<file path="config.mk">
export PLATFORM = ihp-sg13g2
export DESIGN_NAME = rdout_sched_flat
export DESIGN_NICKNAME = d
export VERILOG_FILES = /design/src/rtl/rdout_sched_if.sv /design/src/rtl/rdout_sched.sv /design/src/flat_wrapper.sv
export SDC_FILE = /design/constraint.sdc
export NUM_CORES = 1
export LEC_CHECK = 0
export BUFFER_PORTS_ARGS = -buffer_cell sg13g2_buf_2
export CAP_MARGIN = 10
export CORE_UTILIZATION = 35
export DETAILED_ROUTE_END_ITERATION = 10
export HOLD_SLACK_MARGIN = 0.03
export PLACE_DENSITY = 0.52
export SYNTH_ARGS = -nofsm -noshare
export SYNTH_HDL_FRONTEND = slang
export SYNTH_SLANG_ARGS = --single-unit
</file>
<file path="constraint.sdc">
create_clock -name CLKCMS -period 2.2 [get_ports CLKCMS]
set_input_delay 0.22 -clock CLKCMS [delete_from_list [all_inputs] [get_ports CLKCMS]]
set_output_delay 0.22 -clock CLKCMS [all_outputs]
set_load 0.05 [all_outputs]
</file>
<file path="src/rtl/rdout_sched_if.sv">
// Handshake and status bundle between the event readout scheduler and its sources.
// Source bit map on every 7-bit vector: [7]=ALCT, [6]=TMB, [5:1]=CFEB5..1.
interface rdout_sched_if;
  logic       START;
  logic [7:1] ACT;
  logic [7:1] KILL;
  logic [7:1] RDY;
  logic       DONE;
  logic       BUSY;
  logic [7:1] GNT;
  logic       EVT_DONE;
  logic [7:1] NODATA;
  logic [7:1] NOEND;

  modport master (
    output START, ACT, KILL, RDY, DONE,
    input  BUSY, GNT, EVT_DONE, NODATA, NOEND
  );

  modport slave (
    input  START, ACT, KILL, RDY, DONE,
    output BUSY, GNT, EVT_DONE, NODATA, NOEND
  );
endinterface

</file>
<file path="src/rtl/rdout_sched.sv">
// Per-event readout scheduler: latches active sources, waits a bounded hold-off for data,
// then grants the shared output path one source at a time with a per-grant timeout.
module rdout_sched #(
  parameter int unsigned HLDOFF = 448,
  parameter int unsigned TMO_W  = 12
) (
  input  logic         CLKCMS,
  input  logic         pop_rst,
  rdout_sched_if.slave bus
);

  localparam int unsigned HC_W = (HLDOFF > 1) ? $clog2(HLDOFF) : 1;
  localparam logic [HC_W-1:0]  HC_LAST  = HC_W'(HLDOFF - 1);
  localparam logic [TMO_W-1:0] TMO_LAST = '1;

  typedef enum logic [2:0] {IDLE, HOLD, ARB, XFER, GAP, FIN} state_t;

  state_t           state_q, state_d;
  logic [7:1]       pend_q, pend_d;
  logic [HC_W-1:0]  hcnt_q, hcnt_d;
  logic [TMO_W-1:0] tcnt_q, tcnt_d;
  logic [7:1]       gnt_q, gnt_d;
  logic             busy_q, busy_d;
  logic             evt_done_q, evt_done_d;
  logic [7:1]       nodata_q, nodata_d;
  logic [7:1]       noend_q, noend_d;
  logic [7:1]       missing;
  logic [TMO_W-1:0] tcnt_inc;

  // Fixed priority: ALCT, TMB, then CFEB1 up to CFEB5.
  function automatic logic [7:1] pick(input logic [7:1] p);
    logic [7:1] g;
    g = '0;
    if (p[7])      g[7] = 1'b1;
    else if (p[6]) g[6] = 1'b1;
    else begin
      for (int i = 1; i <= 5; i++) begin
        if (p[i] && (g == '0)) g[i] = 1'b1;
      end
    end
    return g;
  endfunction

  always_comb begin
    state_d    = state_q;
    pend_d     = pend_q;
    hcnt_d     = hcnt_q;
    tcnt_d     = tcnt_q;
    gnt_d      = gnt_q;
    busy_d     = busy_q;
    evt_done_d = 1'b0;
    nodata_d   = nodata_q;
    noend_d    = noend_q;
    missing    = pend_q & ~bus.RDY;
    tcnt_inc   = tcnt_q + TMO_W'(1);

    unique case (state_q)
      IDLE: begin
        if (bus.START) begin
          pend_d   = bus.ACT & ~bus.KILL;
          nodata_d = '0;
          noend_d  = '0;
          hcnt_d   = '0;
          busy_d   = 1'b1;
          state_d  = HOLD;
        end
      end
      HOLD: begin
        if (hcnt_q != HC_LAST) hcnt_d = hcnt_q + HC_W'(1);
        if ((missing == '0) || (hcnt_q == HC_LAST)) begin
          nodata_d = missing;
          pend_d   = pend_q & bus.RDY;
          state_d  = ARB;
        end
      end
      ARB: begin
        if (pend_q == '0) begin
          evt_done_d = 1'b1;
          state_d    = FIN;
        end else begin
          gnt_d   = pick(pend_q);
          tcnt_d  = '0;
          state_d = XFER;
        end
      end
      XFER: begin
        // Timeout is judged on the incremented count so the counter tops out at all-ones and never wraps.
        tcnt_d = tcnt_inc;
        if (bus.DONE) begin
          pend_d  = pend_q & ~gnt_q;
          gnt_d   = '0;
          state_d = GAP;
        end else if (tcnt_inc == TMO_LAST) begin
          noend_d = noend_q | gnt_q;
          pend_d  = pend_q & ~gnt_q;
          gnt_d   = '0;
          state_d = GAP;
        end
      end
      GAP: state_d = ARB;
      FIN: begin
        busy_d  = 1'b0;
        state_d = IDLE;
      end
      default: state_d = IDLE;
    endcase
  end

  always_ff @(posedge CLKCMS or posedge pop_rst) begin
    if (pop_rst) begin
      state_q    <= IDLE;
      pend_q     <= '0;
      hcnt_q     <= '0;
      tcnt_q     <= '0;
      gnt_q      <= '0;
      busy_q     <= 1'b0;
      evt_done_q <= 1'b0;
      nodata_q   <= '0;
      noend_q    <= '0;
    end else begin
      state_q    <= state_d;
      pend_q     <= pend_d;
      hcnt_q     <= hcnt_d;
      tcnt_q     <= tcnt_d;
      gnt_q      <= gnt_d;
      busy_q     <= busy_d;
      evt_done_q <= evt_done_d;
      nodata_q   <= nodata_d;
      noend_q    <= noend_d;
    end
  end

  assign bus.BUSY     = busy_q;
  assign bus.GNT      = gnt_q;
  assign bus.EVT_DONE = evt_done_q;
  assign bus.NODATA   = nodata_q;
  assign bus.NOEND    = noend_q;

endmodule

</file>
<file path="src/flat_wrapper.sv">
// flat-port wrapper written by rule: the top's interface ports become plain ports
module rdout_sched_flat 
#(
  parameter int unsigned HLDOFF = 448,
  parameter int unsigned TMO_W  = 12
)
  (CLKCMS, pop_rst, bus_START, bus_ACT, bus_KILL, bus_RDY, bus_DONE, bus_BUSY, bus_GNT, bus_EVT_DONE, bus_NODATA, bus_NOEND);
  rdout_sched_if bus_i ();
  input  logic CLKCMS;
  input  logic pop_rst;
  input wire logic [$bits(bus_i.START)-1:0] bus_START;
  input wire logic [$bits(bus_i.ACT)-1:0] bus_ACT;
  input wire logic [$bits(bus_i.KILL)-1:0] bus_KILL;
  input wire logic [$bits(bus_i.RDY)-1:0] bus_RDY;
  input wire logic [$bits(bus_i.DONE)-1:0] bus_DONE;
  output wire logic [$bits(bus_i.BUSY)-1:0] bus_BUSY;
  output wire logic [$bits(bus_i.GNT)-1:0] bus_GNT;
  output wire logic [$bits(bus_i.EVT_DONE)-1:0] bus_EVT_DONE;
  output wire logic [$bits(bus_i.NODATA)-1:0] bus_NODATA;
  output wire logic [$bits(bus_i.NOEND)-1:0] bus_NOEND;
  assign bus_i.START = bus_START;
  assign bus_i.ACT = bus_ACT;
  assign bus_i.KILL = bus_KILL;
  assign bus_i.RDY = bus_RDY;
  assign bus_i.DONE = bus_DONE;
  assign bus_BUSY = bus_i.BUSY;
  assign bus_GNT = bus_i.GNT;
  assign bus_EVT_DONE = bus_i.EVT_DONE;
  assign bus_NODATA = bus_i.NODATA;
  assign bus_NOEND = bus_i.NOEND;
  rdout_sched #(.HLDOFF(HLDOFF), .TMO_W(TMO_W)) u_core (.CLKCMS(CLKCMS), .pop_rst(pop_rst), .bus(bus_i));
endmodule
</file>
<file path="ihp-sg13g2_excerpts/config.mk">
# Some lines of ihp-sg13g2/config.mk
# The design's config.mk overrides what is set with ?=.
export DONT_USE_CELLS += \
sg13g2_lgcp_1 \
sg13g2_sighold \
sg13g2_slgcp_1 \
sg13g2_dfrbp_2
export IO_PLACER_V ?= Metal2
export IO_PLACER_H ?= Metal3
export CORE_MARGIN ?= 17.5
export PLACE_DENSITY ?= 0.65
export MIN_ROUTING_LAYER    ?= Metal2
export MAX_ROUTING_LAYER    ?= Metal5
</file>
<file path="ihp-sg13g2_excerpts/tech.lef">
# Some lines of ihp-sg13g2/lef/sg13g2_tech.lef
LAYER Metal1
  TYPE ROUTING ;
  DIRECTION HORIZONTAL ;
  PITCH 0.42 ;
  WIDTH 0.16 ;
END Metal1
LAYER Metal2
  TYPE ROUTING ;
  DIRECTION VERTICAL ;
  PITCH 0.48 ;
  WIDTH 0.20 ;
END Metal2
LAYER Metal3
  TYPE ROUTING ;
  DIRECTION HORIZONTAL ;
  PITCH 0.42 ;
  WIDTH 0.20 ;
END Metal3
LAYER Metal4
  TYPE ROUTING ;
  DIRECTION VERTICAL ;
  PITCH 0.48 ;
  WIDTH 0.20 ;
END Metal4
LAYER Metal5
  TYPE ROUTING ;
  DIRECTION HORIZONTAL ;
  PITCH 0.42 ;
  WIDTH 0.20 ;
END Metal5
# Some lines of ihp-sg13g2/lef/sg13g2_stdcell.lef
SITE CoreSite
  CLASS CORE ;
  SIZE 0.48 BY 3.78 ;
END CoreSite
</file>
<file path="ihp-sg13g2_excerpts/setRC.tcl">
# Some lines of ihp-sg13g2/setRC.tcl
# kohm/um and pF/um, for estimates until the routed wires are extracted.
set_layer_rc -layer Metal2 -resistance 2.53519E-03 -capacitance 1.69121E-04
set_layer_rc -layer Metal3 -resistance 1.54329E-03 -capacitance 1.82832E-04
set_layer_rc -layer Metal4 -resistance 6.31424E-04 -capacitance 1.66454E-04
set_layer_rc -layer Metal5 -resistance 6.84051E-04 -capacitance 8.57431E-05
set_wire_rc -signal -resistance 2.07259E-03 -capacitance 1.73072E-04
set_wire_rc -clock -resistance 2.48603E-03 -capacitance 1.44812E-04
</file>
<file path="ihp-sg13g2_excerpts/cells.lib">
/* Parts of the Liberty data used for synthesis and timing (excerpt, values as in the source).
   Cells: for some kinds of gate, the type with the most total area after synthesis (run 1). It also
   covers part of the worst setup path after layout (run 1). Delay tables are given for some arcs of
   that path. Of an arc's conditions, only those that set its delay on the path are kept. Everything
   else is left out. */
/* ihp-sg13g2/lib/sg13g2_stdcell_typ_1p20V_25C.lib */
library (sg13g2_stdcell_typ_1p20V_25C) {
  delay_model : table_lookup;
  capacitive_load_unit (1,pf);
  leakage_power_unit : "1pW";
  time_unit : "1ns";
  voltage_unit : "1V";
  input_threshold_pct_fall : 50;
  input_threshold_pct_rise : 50;
  nom_temperature : 25;
  nom_voltage : 1.2;
  output_threshold_pct_fall : 50;
  output_threshold_pct_rise : 50;
  slew_lower_threshold_pct_fall : 20;
  slew_lower_threshold_pct_rise : 20;
  slew_upper_threshold_pct_fall : 80;
  slew_upper_threshold_pct_rise : 80;
  operating_conditions (sg13g2_stdcell_typ_1p20V_25C) {
    process : 1;
    temperature : 25;
    voltage : 1.2;
  }
  lu_table_template (TIMING_DELAY_7x7ds1) {
    variable_1 : input_net_transition;
    variable_2 : total_output_net_capacitance;
  }
  cell (sg13g2_a21o_1) {
    area : 12.7008;
    pin (X) {
      direction : "output";
      function : "((A1*A2)+B1)";
      timing () {
        related_pin : "A2";
        timing_sense : positive_unate;
        timing_type : combinational;
        when : "!B1";
        cell_rise (TIMING_DELAY_7x7ds1) {
          index_1 ("0.0186, 0.0966, 0.174, 0.3294, 0.6408, 1.263, 2.5074");
          index_2 ("0.001, 0.0234, 0.039, 0.0648, 0.108, 0.18, 0.3");
          values ( \
            "0.0846909, 0.155278, 0.199183, 0.271057, 0.390935, 0.59023, 0.922085", \
            "0.117911, 0.188922, 0.232824, 0.304773, 0.424575, 0.62442, 0.95584", \
            "0.142171, 0.214277, 0.258252, 0.330322, 0.450171, 0.649512, 0.981379", \
            "0.17877, 0.252846, 0.296815, 0.3688, 0.488619, 0.687889, 1.01985", \
            "0.232075, 0.311295, 0.355585, 0.427341, 0.546953, 0.74658, 1.07855", \
            "0.304253, 0.394796, 0.439326, 0.510855, 0.629981, 0.829792, 1.16153", \
            "0.400099, 0.509819, 0.556676, 0.629451, 0.749362, 0.949057, 1.28164" \
          );
        }
      }
    }
    pin (A1) {
      direction : "input";
      capacitance : 0.00271758;
    }
    pin (A2) {
      direction : "input";
      capacitance : 0.00280734;
    }
    pin (B1) {
      direction : "input";
      capacitance : 0.00263163;
    }
  }
  cell (sg13g2_dfrbpq_1) {
    area : 48.9888;
    cell_leakage_power : 510.516;
    pin (Q) {
      direction : "output";
      function : "IQ";
    }
    pin (CLK) {
      direction : "input";
      capacitance : 0.00276968;
    }
    pin (D) {
      direction : "input";
      capacitance : 0.00141962;
    }
    pin (RESET_B) {
      direction : "input";
      capacitance : 0.00508666;
    }
    ff (IQ,IQN) {
      clear : "RESET_B'";
      clocked_on : "CLK";
      next_state : "D";
    }
  }
  cell (sg13g2_mux2_1) {
    area : 18.144;
    cell_leakage_power : 246.339;
    pin (X) {
      direction : "output";
      function : "(!S*A0)+(S*A1)";
    }
    pin (A0) {
      direction : "input";
      capacitance : 0.00278055;
    }
    pin (A1) {
      direction : "input";
      capacitance : 0.00288461;
    }
    pin (S) {
      direction : "input";
      capacitance : 0.00505031;
    }
  }
  cell (sg13g2_nor2_1) {
    area : 7.2576;
    cell_leakage_power : 82.9235;
    pin (Y) {
      direction : "output";
      function : "!(A+B)";
    }
    pin (A) {
      direction : "input";
      capacitance : 0.00304068;
    }
    pin (B) {
      direction : "input";
      capacitance : 0.00291906;
    }
  }
  cell (sg13g2_o21ai_1) {
    area : 9.072;
    cell_leakage_power : 126.64;
    pin (Y) {
      direction : "output";
      function : "!((A1+A2)*B1)";
    }
    pin (A1) {
      direction : "input";
      capacitance : 0.00337155;
    }
    pin (A2) {
      direction : "input";
      capacitance : 0.0033406;
    }
    pin (B1) {
      direction : "input";
      capacitance : 0.00320963;
    }
  }
  cell (sg13g2_or3_1) {
    area : 12.7008;
    pin (X) {
      direction : "output";
      function : "(A+B+C)";
      timing () {
        related_pin : "C";
        timing_sense : positive_unate;
        timing_type : combinational;
        cell_rise (TIMING_DELAY_7x7ds1) {
          index_1 ("0.0186, 0.0966, 0.174, 0.3294, 0.6408, 1.263, 2.5074");
          index_2 ("0.001, 0.0234, 0.039, 0.0648, 0.108, 0.18, 0.3");
          values ( \
            "0.0563994, 0.122522, 0.165827, 0.23746, 0.356866, 0.555543, 0.886858", \
            "0.0926472, 0.159668, 0.203109, 0.274635, 0.393988, 0.593737, 0.924488", \
            "0.11542, 0.183625, 0.2273, 0.298759, 0.418055, 0.617061, 0.948263", \
            "0.147481, 0.219189, 0.262248, 0.333426, 0.452762, 0.651883, 0.982768", \
            "0.191863, 0.271665, 0.314704, 0.385793, 0.504485, 0.702911, 1.03452", \
            "0.24877, 0.34367, 0.387653, 0.458886, 0.576995, 0.775897, 1.10679", \
            "0.318569, 0.438842, 0.487525, 0.560107, 0.680719, 0.877619, 1.20917" \
          );
        }
      }
    }
    pin (A) {
      direction : "input";
      capacitance : 0.00259423;
    }
    pin (B) {
      direction : "input";
      capacitance : 0.00252763;
    }
    pin (C) {
      direction : "input";
      capacitance : 0.00240308;
    }
  }
}
</file>
The excerpt's cells in the synthesized netlist (run 1).
Instances and area: dfrbpq_1 (count 54, area 2645.4 um^2); o21ai_1 (count 30, area 272.2 um^2); mux2_1 (count 14, area 254.0 um^2); nor2_1 (count 34, area 246.8 um^2); a21o_1 (count 9, area 114.3 um^2); or3_1 (count 1, area 12.7 um^2); types not in the excerpt (28) (count 169, area 1680.0 um^2); all cells (count 311, area 5225.4 um^2).

Cell delays on the worst setup path of the routed design (run 1). With extracted wires. A load is pins plus wire; the timer also models wire resistance, so a delay can differ from the table's value at that load.

Kind: register to register. Launch clock arrival: 0.2379 ns.

Arc by arc: dfrbpq_1 (arc CLK to Q, transitions rise to rise, wire delay to the input 0.0000 ns, input transition 0.0532 ns, load capacitance 0.0297 pF, cell delay 0.2559 ns); buf_1 (arc A to X, transitions rise to rise, wire delay to the input 0.0001 ns, input transition 0.1263 ns, load capacitance 0.0419 pF, cell delay 0.2090 ns); nand3b_1 (arc C to Y, transitions rise to fall, wire delay to the input 0.0002 ns, input transition 0.1760 ns, load capacitance 0.0232 pF, cell delay 0.2522 ns); or2_1 (arc B to X, transitions fall to fall, wire delay to the input 0.0002 ns, input transition 0.2168 ns, load capacitance 0.0061 pF, cell delay 0.1653 ns); a21oi_2 (arc B1 to Y, transitions fall to rise, wire delay to the input 0.0001 ns, input transition 0.0413 ns, load capacitance 0.0251 pF, cell delay 0.1209 ns); or3_1 (arc C to X, transitions rise to rise, wire delay to the input 0.0004 ns, input transition 0.1266 ns, load capacitance 0.0356 pF, cell delay 0.2027 ns); a21o_1 (arc A2 to X, transitions rise to rise, wire delay to the input 0.0007 ns, input transition 0.1512 ns, load capacitance 0.0045 pF, cell delay 0.1463 ns).

Data arrival time: 1.5920 ns. Required time: 2.3252 ns. Path slack: 0.7332 ns.

==> impl_metrics.tcl, run 1 <==
set metrics [dict create \
    finish.utilization 0.4064 \
    start_util 0.3658 \
    antennaDiodeCount 0 \
    cts_resized 0 \
    maxCapViolCount 0 \
    finalNetCount 401 \
    drv_fanout 0 \
    cts_setup_buffers 0 \
    cts-buffers-inserted 9 \
    routabilityCongestion 0.4805 \
    cts_root_buf "buf_4" \
    stdcell_count 376 \
    synth_area_mm2 0.005225 \
    rsz0062_at_grt "false" \
    ir_drop_mv 5.714 \
    total_power_mw 3.380 \
    min_path_cells 3 \
    worstSetupStartpointType "flip-flop" \
    die_area_mm2 0.02471 \
    antenna_left 0 \
    cp-startpoint "u_core.state_q[1]" \
    wl_um 10320 \
    clock_skew_ns 0.006976 \
    drt_first_pass_iters 4 \
    dp_hpwl_um 8035 \
    ys_ff_latch 54 \
    endpoint_kind "flip-flop" \
    nWellTaps 0 \
    finalMaxSlewViolations 0 \
    synthCells 311 \
    seq_area_frac_synth 0.5063 \
    vias 2308 \
    cts_hold_buffers 0 \
    placed_cells 365 \
    fp.dieW_um 157.2 \
    grt_max_degree 9 \
    critical_path_class "reg2reg" \
    grt-ovfl-total 0 \
    r2r_start "u_core.state_q[1]" \
    min_path_type "in2reg" \
    grt_pass1_vias 2457 \
    p_sw_mw 1.087 \
    h-tree-depth 3 \
    grt_antenna_before_repair 0 \
    io_buffers 47 \
    powerDensity_mw_per_mm2 582.1 \
    fin_crit_sh 0.6667 \
    drc_errors 0 \
    syn_nets 336 \
    worst_hold_path.endpoint "u_core.pend_q[7]" \
    cts_tree "built" \
    cts_buffer_depth 2 \
    timing.setup.tns_ns 0 \
    via_per_inst 6.138 \
    max_slew_margin 0.8462 \
    io-pin-count 48 \
    grt_first_pass_wirelength_um 16010 \
    coreArea_mm2 0.01429 \
    syn_to_final_growth_pct 11.11 \
    core.rowCount 31 \
    clock-sinks 54 \
    hold_start "bus_ACT[6]" \
    synth.avg_cell_area_um2 16.80 \
    pwr-share-comb 0.346 \
    min_period_ns 1.467 \
    cp.arrival_ns 1.59 \
    cts.clk_slew.worst_paths_ns 0.05 \
    pwr-share-seq 0.546 \
    clk_latency_ns 0.24 \
    avgRoutedWirePerCell_um 27.44 \
    layout-drive-gt1-share 0.1862 \
    outcome "finished, final reports clean" \
    reg2reg_depth 6 \
    hold_slack_ns 0.1640 \
    setup_viol 0 \
    synth.distinct_cells 34 \
    hold_viol_final 0 \
    worstMarginPinSlew_ns 0.3856 \
    drtIter0Drc 108 \
    worstPathRequired_ns 2.33 \
    switching_share 0.3216 \
    leakage_nw 551.3 \
    p_int_mw 2.292 \
    max_freq_ghz 0.6818 \
    timing.rr.end "u_core.pend_q[4]" \
    power_frac_clock 0.109 \
    die_h_um 157.2 \
    cp_max_fo 8 \
    gr-usage-all-layers 0.05759 \
    r2r_slack_ns 0.73 \
    ys_warn_count 1 \
]
[cells in the mapped netlist]
library cell	n	area [µm²]
dfrbpq_1	54	2645
nor2_1	34	246.8
o21ai_1	30	272.2
nand2_1	22	159.7
a21oi_1	15	136.1
and2_1	15	136.1
nor2b_1	15	136.1
mux2_1	14	254.0
nand3_1	14	127.0
inv_1	13	70.76
nand3b_1	12	152.4
a21o_1	9	114.3
nor3_1	8	72.58
buf_1	7	50.80
xor2_1	5	72.58
and3_1	4	50.80
buf_2	4	36.29
nand4_1	4	43.55
nor4_2	4	87.09
a22oi_1	3	32.55
nand2b_1	3	27.22
nor3_2	3	48.99
nor4_1	3	32.66
a221oi_1	2	29.03
buf_8	2	47.17
nor2_2	2	21.77
or2_1	2	18.14
xnor2_1	2	29.03
a21oi_2	1	14.52
and4_1	1	14.52
inv_2	1	7.258
nand2b_2	1	14.52
or2_2	1	10.89
or3_1	1	12.70
[per-stage QoR]
| step | cell area [µm²] | setup WS [ns] |
|---|---|---|
| 3_5_place_dp | 5665 | 0.7222 |
| 5_1_grt | 5806 | 0.5602 |
| 2_1_floorplan | 5225 | 0.8264 |
| 4_1_cts | 5806 | 0.6997 |
| 6_report | 5806 | 0.7332 |
| 3_3_place_gp | 5665 | 0.7254 |
[flip-flops by register name, indices dropped and copies added (netlist names)]
register,cells
u_core.bus.BUSY,1
u_core.bus.EVT_DONE,1
u_core.bus.GNT,7
u_core.bus.NODATA,7
u_core.bus.NOEND,7
u_core.hcnt_q,9
u_core.pend_q,7
u_core.state_q,3
u_core.tcnt_q,12
[worst max-delay path, cell delays in order, from the launching register on]
cell and delay (ns):
dfrbpq_1 0.26, buf_1 0.21, nand3b_1 0.25, or2_1 0.17, a21oi_2 0.12, or3_1 0.20, a21o_1 0.15
[cell usage in the layout (no fill, tap or decap), types with 4 or more instances in the layout]
cell	Yosys	routed
and3_1	4	4
nand3b_1	12	12
mux2_1	14	14
a21oi_1	15	15
nand3_1	14	14
xor2_1	5	5
and2_1	15	15
buf_4	0	9
a21o_1	9	9
buf_1	7	19
buf_2	4	48
o21ai_1	30	30
nor2b_1	15	15
dfrbpq_1	54	54
inv_1	13	15
nand4_1	4	4
nor2_1	34	34
nor4_2	4	4
nor3_1	8	8
nand2_1	22	22
[layer usage]
layer | global-route usage | vias to the layer above | routed length (µm)
Metal1 | - | 1244 | -
Metal2 | 0.1402 | 1040 | 5661
Metal3 | 0.09497 | 24 | 4592
Metal4 | 0 | 0 | 64
Metal5 | 0 | - | 0
[layout make-up]
class / instances / area, µm²
Fill cell: 907 / 8481
Clock buffer: 9 / 130.6
Clock inverter: 2 / 10.89
Timing Repair Buffer: 67 / 573.4
Sequential cell: 54 / 2645
Inverter: 14 / 78.02
Multi-Input combinational cell: 230 / 2368
[how the worst max path moves through the flow]
| stage | to | slack [ns] |
|---|---|---|
| after detailed placement | u_core.pend_q[1] | 0.72 |
| after global routing | u_core.pend_q[4] | 0.56 |
| after floorplan | u_core.bus.BUSY | 0.83 |
| after CTS | u_core.pend_q[4] | 0.70 |
| final | u_core.pend_q[4] | 0.73 |
| after global placement | u_core.pend_q[1] | 0.73 |
[power by group through the flow]
| stage | registers, mW | clock network, mW | logic, mW |
|---|---|---|---|
| 2_1_floorplan | 1.97 | 0 | 0.791 |
| 3_3_place_gp | 1.87 | 0 | 1.17 |
| 3_5_place_dp | 1.87 | 0 | 1.17 |
| 4_1_cts | 1.85 | 0.378 | 1.18 |
| 5_1_grt | 1.88 | 0.413 | 1.29 |
| 6_report | 1.84 | 0.367 | 1.17 |
[cell families (layout without fill, tap and decap cells)]
family,after synthesis,after routing,share of synthesized area
compound gates,60,60,0.1146
buf+inv,27,92,0.04063
simple gates,149,149,0.2705
flops,54,54,0.5063
mux,14,14,0.04861
xor+xnor,7,7,0.01944
Power figures use the tool's default switching activity.
==> inputs of run 2 (changes only) <==
Settings changed: PLACE_DENSITY 0.52 to 0.54.
Clock period 2.2 ns to 1.2 ns, I/O delays scaled along.
==> run 2 against run 1 <==
Hold slack worse by 0.093 ns. Die area is the same. Via count is 6.1% higher. Setup slack lost 0.72 ns. Critical endpoint is now u_core.pend_q[6]. Largest power group unchanged.
==> impl_metrics.tcl, run 2 (synthesis results as in run 1) <==
set metrics [dict create \
    outcome "finished, final reports clean" \
    worst_hold_path.endpoint "u_core.pend_q[7]" \
    io_buffers 47 \
    cts_tree "built" \
    via_per_inst 5.682 \
    pwr-share-seq 0.490 \
    r2r_slack_ns 0.02 \
    critPathMaxStageDelay_ns 0.26 \
    stdcell_count 431 \
    placed_cells 413 \
    gr-usage-all-layers 0.05929 \
    die_h_um 157.2 \
    io-pin-count 48 \
    reg2reg_depth 6 \
    min_path_type "in2reg" \
    core.rowCount 31 \
    timing.setup.tns_ns 0 \
    routed-wl-metal3_um 4626 \
    regMostFlops "u_core.tcnt_q" \
    switching_share 0.3128 \
    fillers 886 \
    drtIter0Drc 99 \
    p_sw_mw 2.080 \
    nWellTaps 0 \
    syn_to_final_growth_pct 22.05 \
    worstSetupStartpointType "flip-flop" \
    timing.rr.end "u_core.pend_q[6]" \
    max_slew_margin 0.9079 \
    cts-buffers-inserted 9 \
    hold_viol_final 0 \
    power_frac_clock 0.099 \
    clk_latency_ns 0.23 \
    antenna_left 0 \
    multi_input_area_mm2 0.002415 \
    grt_first_pass_wirelength_um 16500 \
    grt-ovfl-total 0 \
    critical_path_class "reg2reg" \
    fp.dieW_um 157.2 \
    h-tree-depth 3 \
    fin_crit_sh 0.9854 \
    ir_drop_mv 13.13 \
    postPlaceCellArea_mm2 0.006086 \
    critical_path.cell_chain "nor2b_2 > nor4_2 > a221oi_1 > buf_2 > or3_2 > a21o_1" \
    antennaDiodeCount 0 \
    largest_registers "u_core.tcnt_q (12), u_core.hcnt_q (9)" \
    cp_max_fo 7 \
    hold_start "bus_ACT[6]" \
    wl_metal2_um 5690 \
    endpoint_kind "flip-flop" \
    drc_errors 0 \
    maxCapViolCount 0 \
    finalMaxSlewViolations 0 \
    mostFrequentLayoutCell "buf_2" \
    routabilityCongestion 0.4621 \
    finalNetCount 456 \
    top_layer "Metal4" \
    max_freq_ghz 0.8457 \
    grt_pass1_vias 2589 \
    coreArea_mm2 0.01429 \
    setup_viol 0 \
    drv_fanout 0 \
    worstMarginPinSlew_ns 0.2310 \
    rsz0062_at_grt "true" \
    cts_root_buf "buf_4" \
    die_area_mm2 0.02471 \
    vias 2449 \
    min_path_cells 3 \
    design_area_mm2 0.006378 \
    start_util 0.3658 \
    pwr-share-comb 0.411 \
    clock_skew_ns 0.005492 \
    cts_buffer_depth 2 \
    regArea_mm2 0.002649 \
    clock-sinks 54 \
    wl_um 10440 \
    cp_slowest_cell "or3_2" \
    leakage_nw 523.0 \
    r2r_start "u_core.pend_q[6]" \
    wl_metal4_um 124 \
    final_cell_mix "buf_2 (65), dfrbpq_1 (52), buf_1 (51)" \
    worstPathRequired_ns 1.32 \
    layout-drive-gt1-share 0.2459 \
    cp.arrival_ns 1.31 \
    min_period_ns 1.182 \
    largest_reg_flops 12 \
    cts.clk_slew.worst_paths_ns 0.05 \
    avgRoutedWirePerCell_um 24.22 \
    dp_hpwl_um 8355 \
    grt_antenna_before_repair 0 \
    grt_max_degree 9 \
    drt_first_pass_iters 4 \
    powerDensity_mw_per_mm2 1042 \
    p_int_mw 4.568 \
]
## run 2: cell count changes in the layout (fill, tap and decap cells not counted), moves of 2 or more
cell	previous run	this run
dfrbpq_1	54	52
nor2b_2	0	3
dfrbpq_2	0	2
nor2b_1	15	12
buf_1	19	51
nand2_1	22	19
nand2_2	0	3
buf_8	0	5
buf_2	48	65
## run 2: worst max path at each step
stage	startpoint	endpoint	depth (start not counted)
final	u_core.pend_q[6]	u_core.pend_q[6]	6
after global routing	u_core.pend_q[6]	u_core.state_q[2]	6
after CTS	u_core.state_q[2]	u_core.hcnt_q[6]	6
after detailed placement	u_core.pend_q[4]	u_core.pend_q[1]	6
after global placement	u_core.tcnt_q[3]	u_core.pend_q[1]	5
after floorplan	u_core.tcnt_q[2]	u_core.bus.GNT[1]	5
## run 2: metrics by stage
step,util,total power [mW],hold WS (ns),setup slack (ns)
finish,0.4464,6.648,0.07112,0.01752
floorplan,-,5.050,0.2253,0.08430
global route,0.4464,7.096,0.04889,-0.08228
detailed placement,0.4260,5.876,0.2753,-0.007585
CTS,0.4370,6.558,0.05746,0.002512
global placement,0.4260,5.838,0.2709,0.01453
## run 2: layer usage
layer,track usage,vias up
Metal1,-,1358
Metal2,0.1438,1062
Metal3,0.09813,29
Metal4,0,0
Metal5,0,-
## run 2: cell type report
class,instances,area share
clock buffers,9,0.02048
repair buffers,122,0.1713
multi-input cells,230,0.3787
clock inverters,2,0.001707
inverters,14,0.01252
flip-flops and latches,54,0.4154
## run 2: power groups by stage
stage / Combinational, mW / Sequential (mW) / Clock, mW
floorplan: 1.45 / 3.60 / 0
global placement: 2.54 / 3.29 / 0
detailed placement: 2.58 / 3.30 / 0
CTS: 2.60 / 3.26 / 0.690
global route: 3.03 / 3.30 / 0.763
finish: 2.73 / 3.26 / 0.659
## run 2: what timing repair did
item,in CTS,in global routing
hold buffers,0,0
setup buffers,1,8
hold endpoints to repair,0,0
gates resized for setup,1,21
setup endpoints to repair,14,40
pin swaps,1,24
## run 2: worst max-delay path, delay by kind of cell, from the launching register on
kind                   cells  cell delay (ns)
flip-flops                 1             0.18
AND/OR/NAND/NOR            3             0.54
buffers and inverters      1             0.10
AO/OA/AOI/OAI              2             0.25
==> inputs of run 3 (changes only) <==
Settings changed: PLACE_DENSITY 0.54 to 0.52.
Clock period 1.2 ns to 1.4 ns, I/O delays scaled along.
==> run 3 against run 2 <==
Power shrank 17%. First-iteration DRC count increased by 46%. Clock skew up 0.0025 ns. Non-clock buffer count fell by 32. Critical path type unchanged. Combinational power is 23% lower. Sequential share of layout area up 2.1 points. Via count is 5.2% lower. Maximum frequency down 5.9%.
==> impl_metrics.tcl, run 3 (synthesis results as in run 1) <==
set metrics [dict create \
    layout_setup_ws_ns 0.1437 \
    outcome "finished, final reports clean" \
    drtIter0Drc 145 \
    routed-wl-metal3_um 4643 \
    antenna_left 0 \
    r2r_start "u_core.pend_q[6]" \
    wl_um 10590 \
    maxCapViolCount 0 \
    clock-sinks 54 \
    grt_pass1_vias 2553 \
    cp_max_fo 5 \
    routabilityCongestion 0.4747 \
    largest_registers "u_core.tcnt_q (12), u_core.hcnt_q (9)" \
    max_slew_margin 0.8740 \
    endpoint_kind "flip-flop" \
    die_area_mm2 0.02471 \
    via_per_inst 5.820 \
    clock_skew_ns 0.008008 \
    hold_slack_ns 0.09102 \
    cts_tree "built" \
    nWellTaps 0 \
    crit_top_cell "o21ai_1" \
    clk_latency_ns 0.24 \
    fin_crit_sh 0.8974 \
    mostFrequentLayoutCell "dfrbpq_1" \
    max_freq_ghz 0.7960 \
    largest_reg_flops 12 \
    die_h_um 157.2 \
    grt_antenna_before_repair 0 \
    io-pin-count 48 \
    timing.rr.end "u_core.tcnt_q[5]" \
    drt_first_pass_iters 4 \
    cts.clk_slew.worst_paths_ns 0.05 \
    min_path_cells 3 \
    regArea_mm2 0.002645 \
    h-tree-depth 3 \
    start_util 0.3658 \
    final_cell_mix "dfrbpq_1 (54), buf_2 (49), buf_1 (36)" \
    powerDensity_mw_per_mm2 908.2 \
    worstSetupStartpointType "flip-flop" \
    rsz0062_at_grt "false" \
    hold_start "bus_ACT[6]" \
    critPathTopFamily "buffers and inverters" \
    reg2reg_depth 8 \
    cp.arrival_ns 1.37 \
    cp-startpoint "u_core.pend_q[6]" \
    design_area_mm2 0.006056 \
    timing.setup.tns_ns 0 \
    coreArea_mm2 0.01429 \
    gr-usage-all-layers 0.05958 \
    core.rowCount 31 \
    drv_fanout 0 \
    avgRoutedWirePerCell_um 26.55 \
    grt_first_pass_wirelength_um 16500 \
    drc_errors 0 \
    dp_slack_ns 0.1253 \
    syn_to_final_growth_pct 15.90 \
    critPathMaxStageDelay_ns 0.18 \
    postPlaceCellArea_mm2 0.005906 \
    vias 2322 \
    grt-ovfl-total 0 \
    finalNetCount 424 \
    layout-drive-gt1-share 0.1905 \
    worstPathRequired_ns 1.51 \
    critical_path.cell_chain "buf_1 > nor4_2 > nand2_1 > o21ai_1 > buf_2 > buf_1 > o21ai_1 > o21ai_1" \
    io_buffers 47 \
    finalMaxSlewViolations 0 \
    min_path_type "in2reg" \
    ir_drop_mv 10.02 \
    dp_hpwl_um 8380 \
    fillers 899 \
    cts-buffers-inserted 9 \
    worstMarginPinSlew_ns 0.3160 \
    regMostFlops "u_core.tcnt_q" \
    antennaDiodeCount 0 \
    cp_slowest_cell "dfrbpq_1" \
    min_period_ns 1.256 \
    setup_viol 0 \
    cts_root_buf "buf_4" \
    fp.dieW_um 157.2 \
    wl_metal2_um 5851 \
    cts_buffer_depth 2 \
    total_power_mw 5.501 \
    critical_path_buf_inv_count 3 \
    r2r_slack_ns 0.14 \
    leakage_nw 538.1 \
    cts_resized 0 \
    multi_input_area_mm2 0.002368 \
    grt_max_degree 9 \
    critical_path_class "reg2reg" \
    hold_viol_final 0 \
    wl_metal4_um 97 \
    worst_hold_path.endpoint "u_core.pend_q[7]" \
]
-- run 3: where the power goes --
group / switching, mW / internal (mW)
combinational: 1.22 / 0.875
sequential: 0.192 / 2.62
clock: 0.343 / 0.242
-- run 3: worst max path at each step --
stage                             to  depth (start not counted)
finish              u_core.tcnt_q[5]                          8
global route        u_core.tcnt_q[8]                          8
CTS                 u_core.tcnt_q[8]                          7
detailed placement  u_core.tcnt_q[3]                          7
global placement    u_core.tcnt_q[2]                          7
floorplan            u_core.bus.BUSY                          1
-- run 3: worst register-to-register path, delay by kind of cell (launching register included) --
| family | cells | stage delay (ns) |
|---|---|---|
| buffers and inverters | 3 | 0.37 |
| AND/OR/NAND/NOR | 2 | 0.31 |
| AO/OA/AOI/OAI | 3 | 0.26 |
| flip-flops | 1 | 0.18 |
-- run 3: area by class of cell --
class | instances | area share
Clock buffer | 9 | 0.02157
Clock inverter | 2 | 0.001797
Inverter | 14 | 0.01288
Multi-Input combinational cell | 230 | 0.3910
Sequential cell | 54 | 0.4368
Timing Repair Buffer | 90 | 0.1360
-- run 3: repair_timing --
action,CTS,global route
setup buffers,0,1
setup endpoints to repair,0,10
hold buffers,0,0
-- run 3: routing by layer --
layer   global-route usage  vias up  share of wire
Metal1                   -     1292              -
Metal2              0.1460     1018           0.55
Metal5                   0        -              0
Metal4                   0        0         0.0092
Metal3             0.09741       12           0.44
-- run 3: per-stage QoR --
stage / instances / util
final: 399 / 0.4239
after global routing: 399 / 0.4239
after CTS: 398 / 0.4233
after detailed placement: 387 / 0.4134
after global placement: 387 / 0.4134
after floorplan: 311 / -
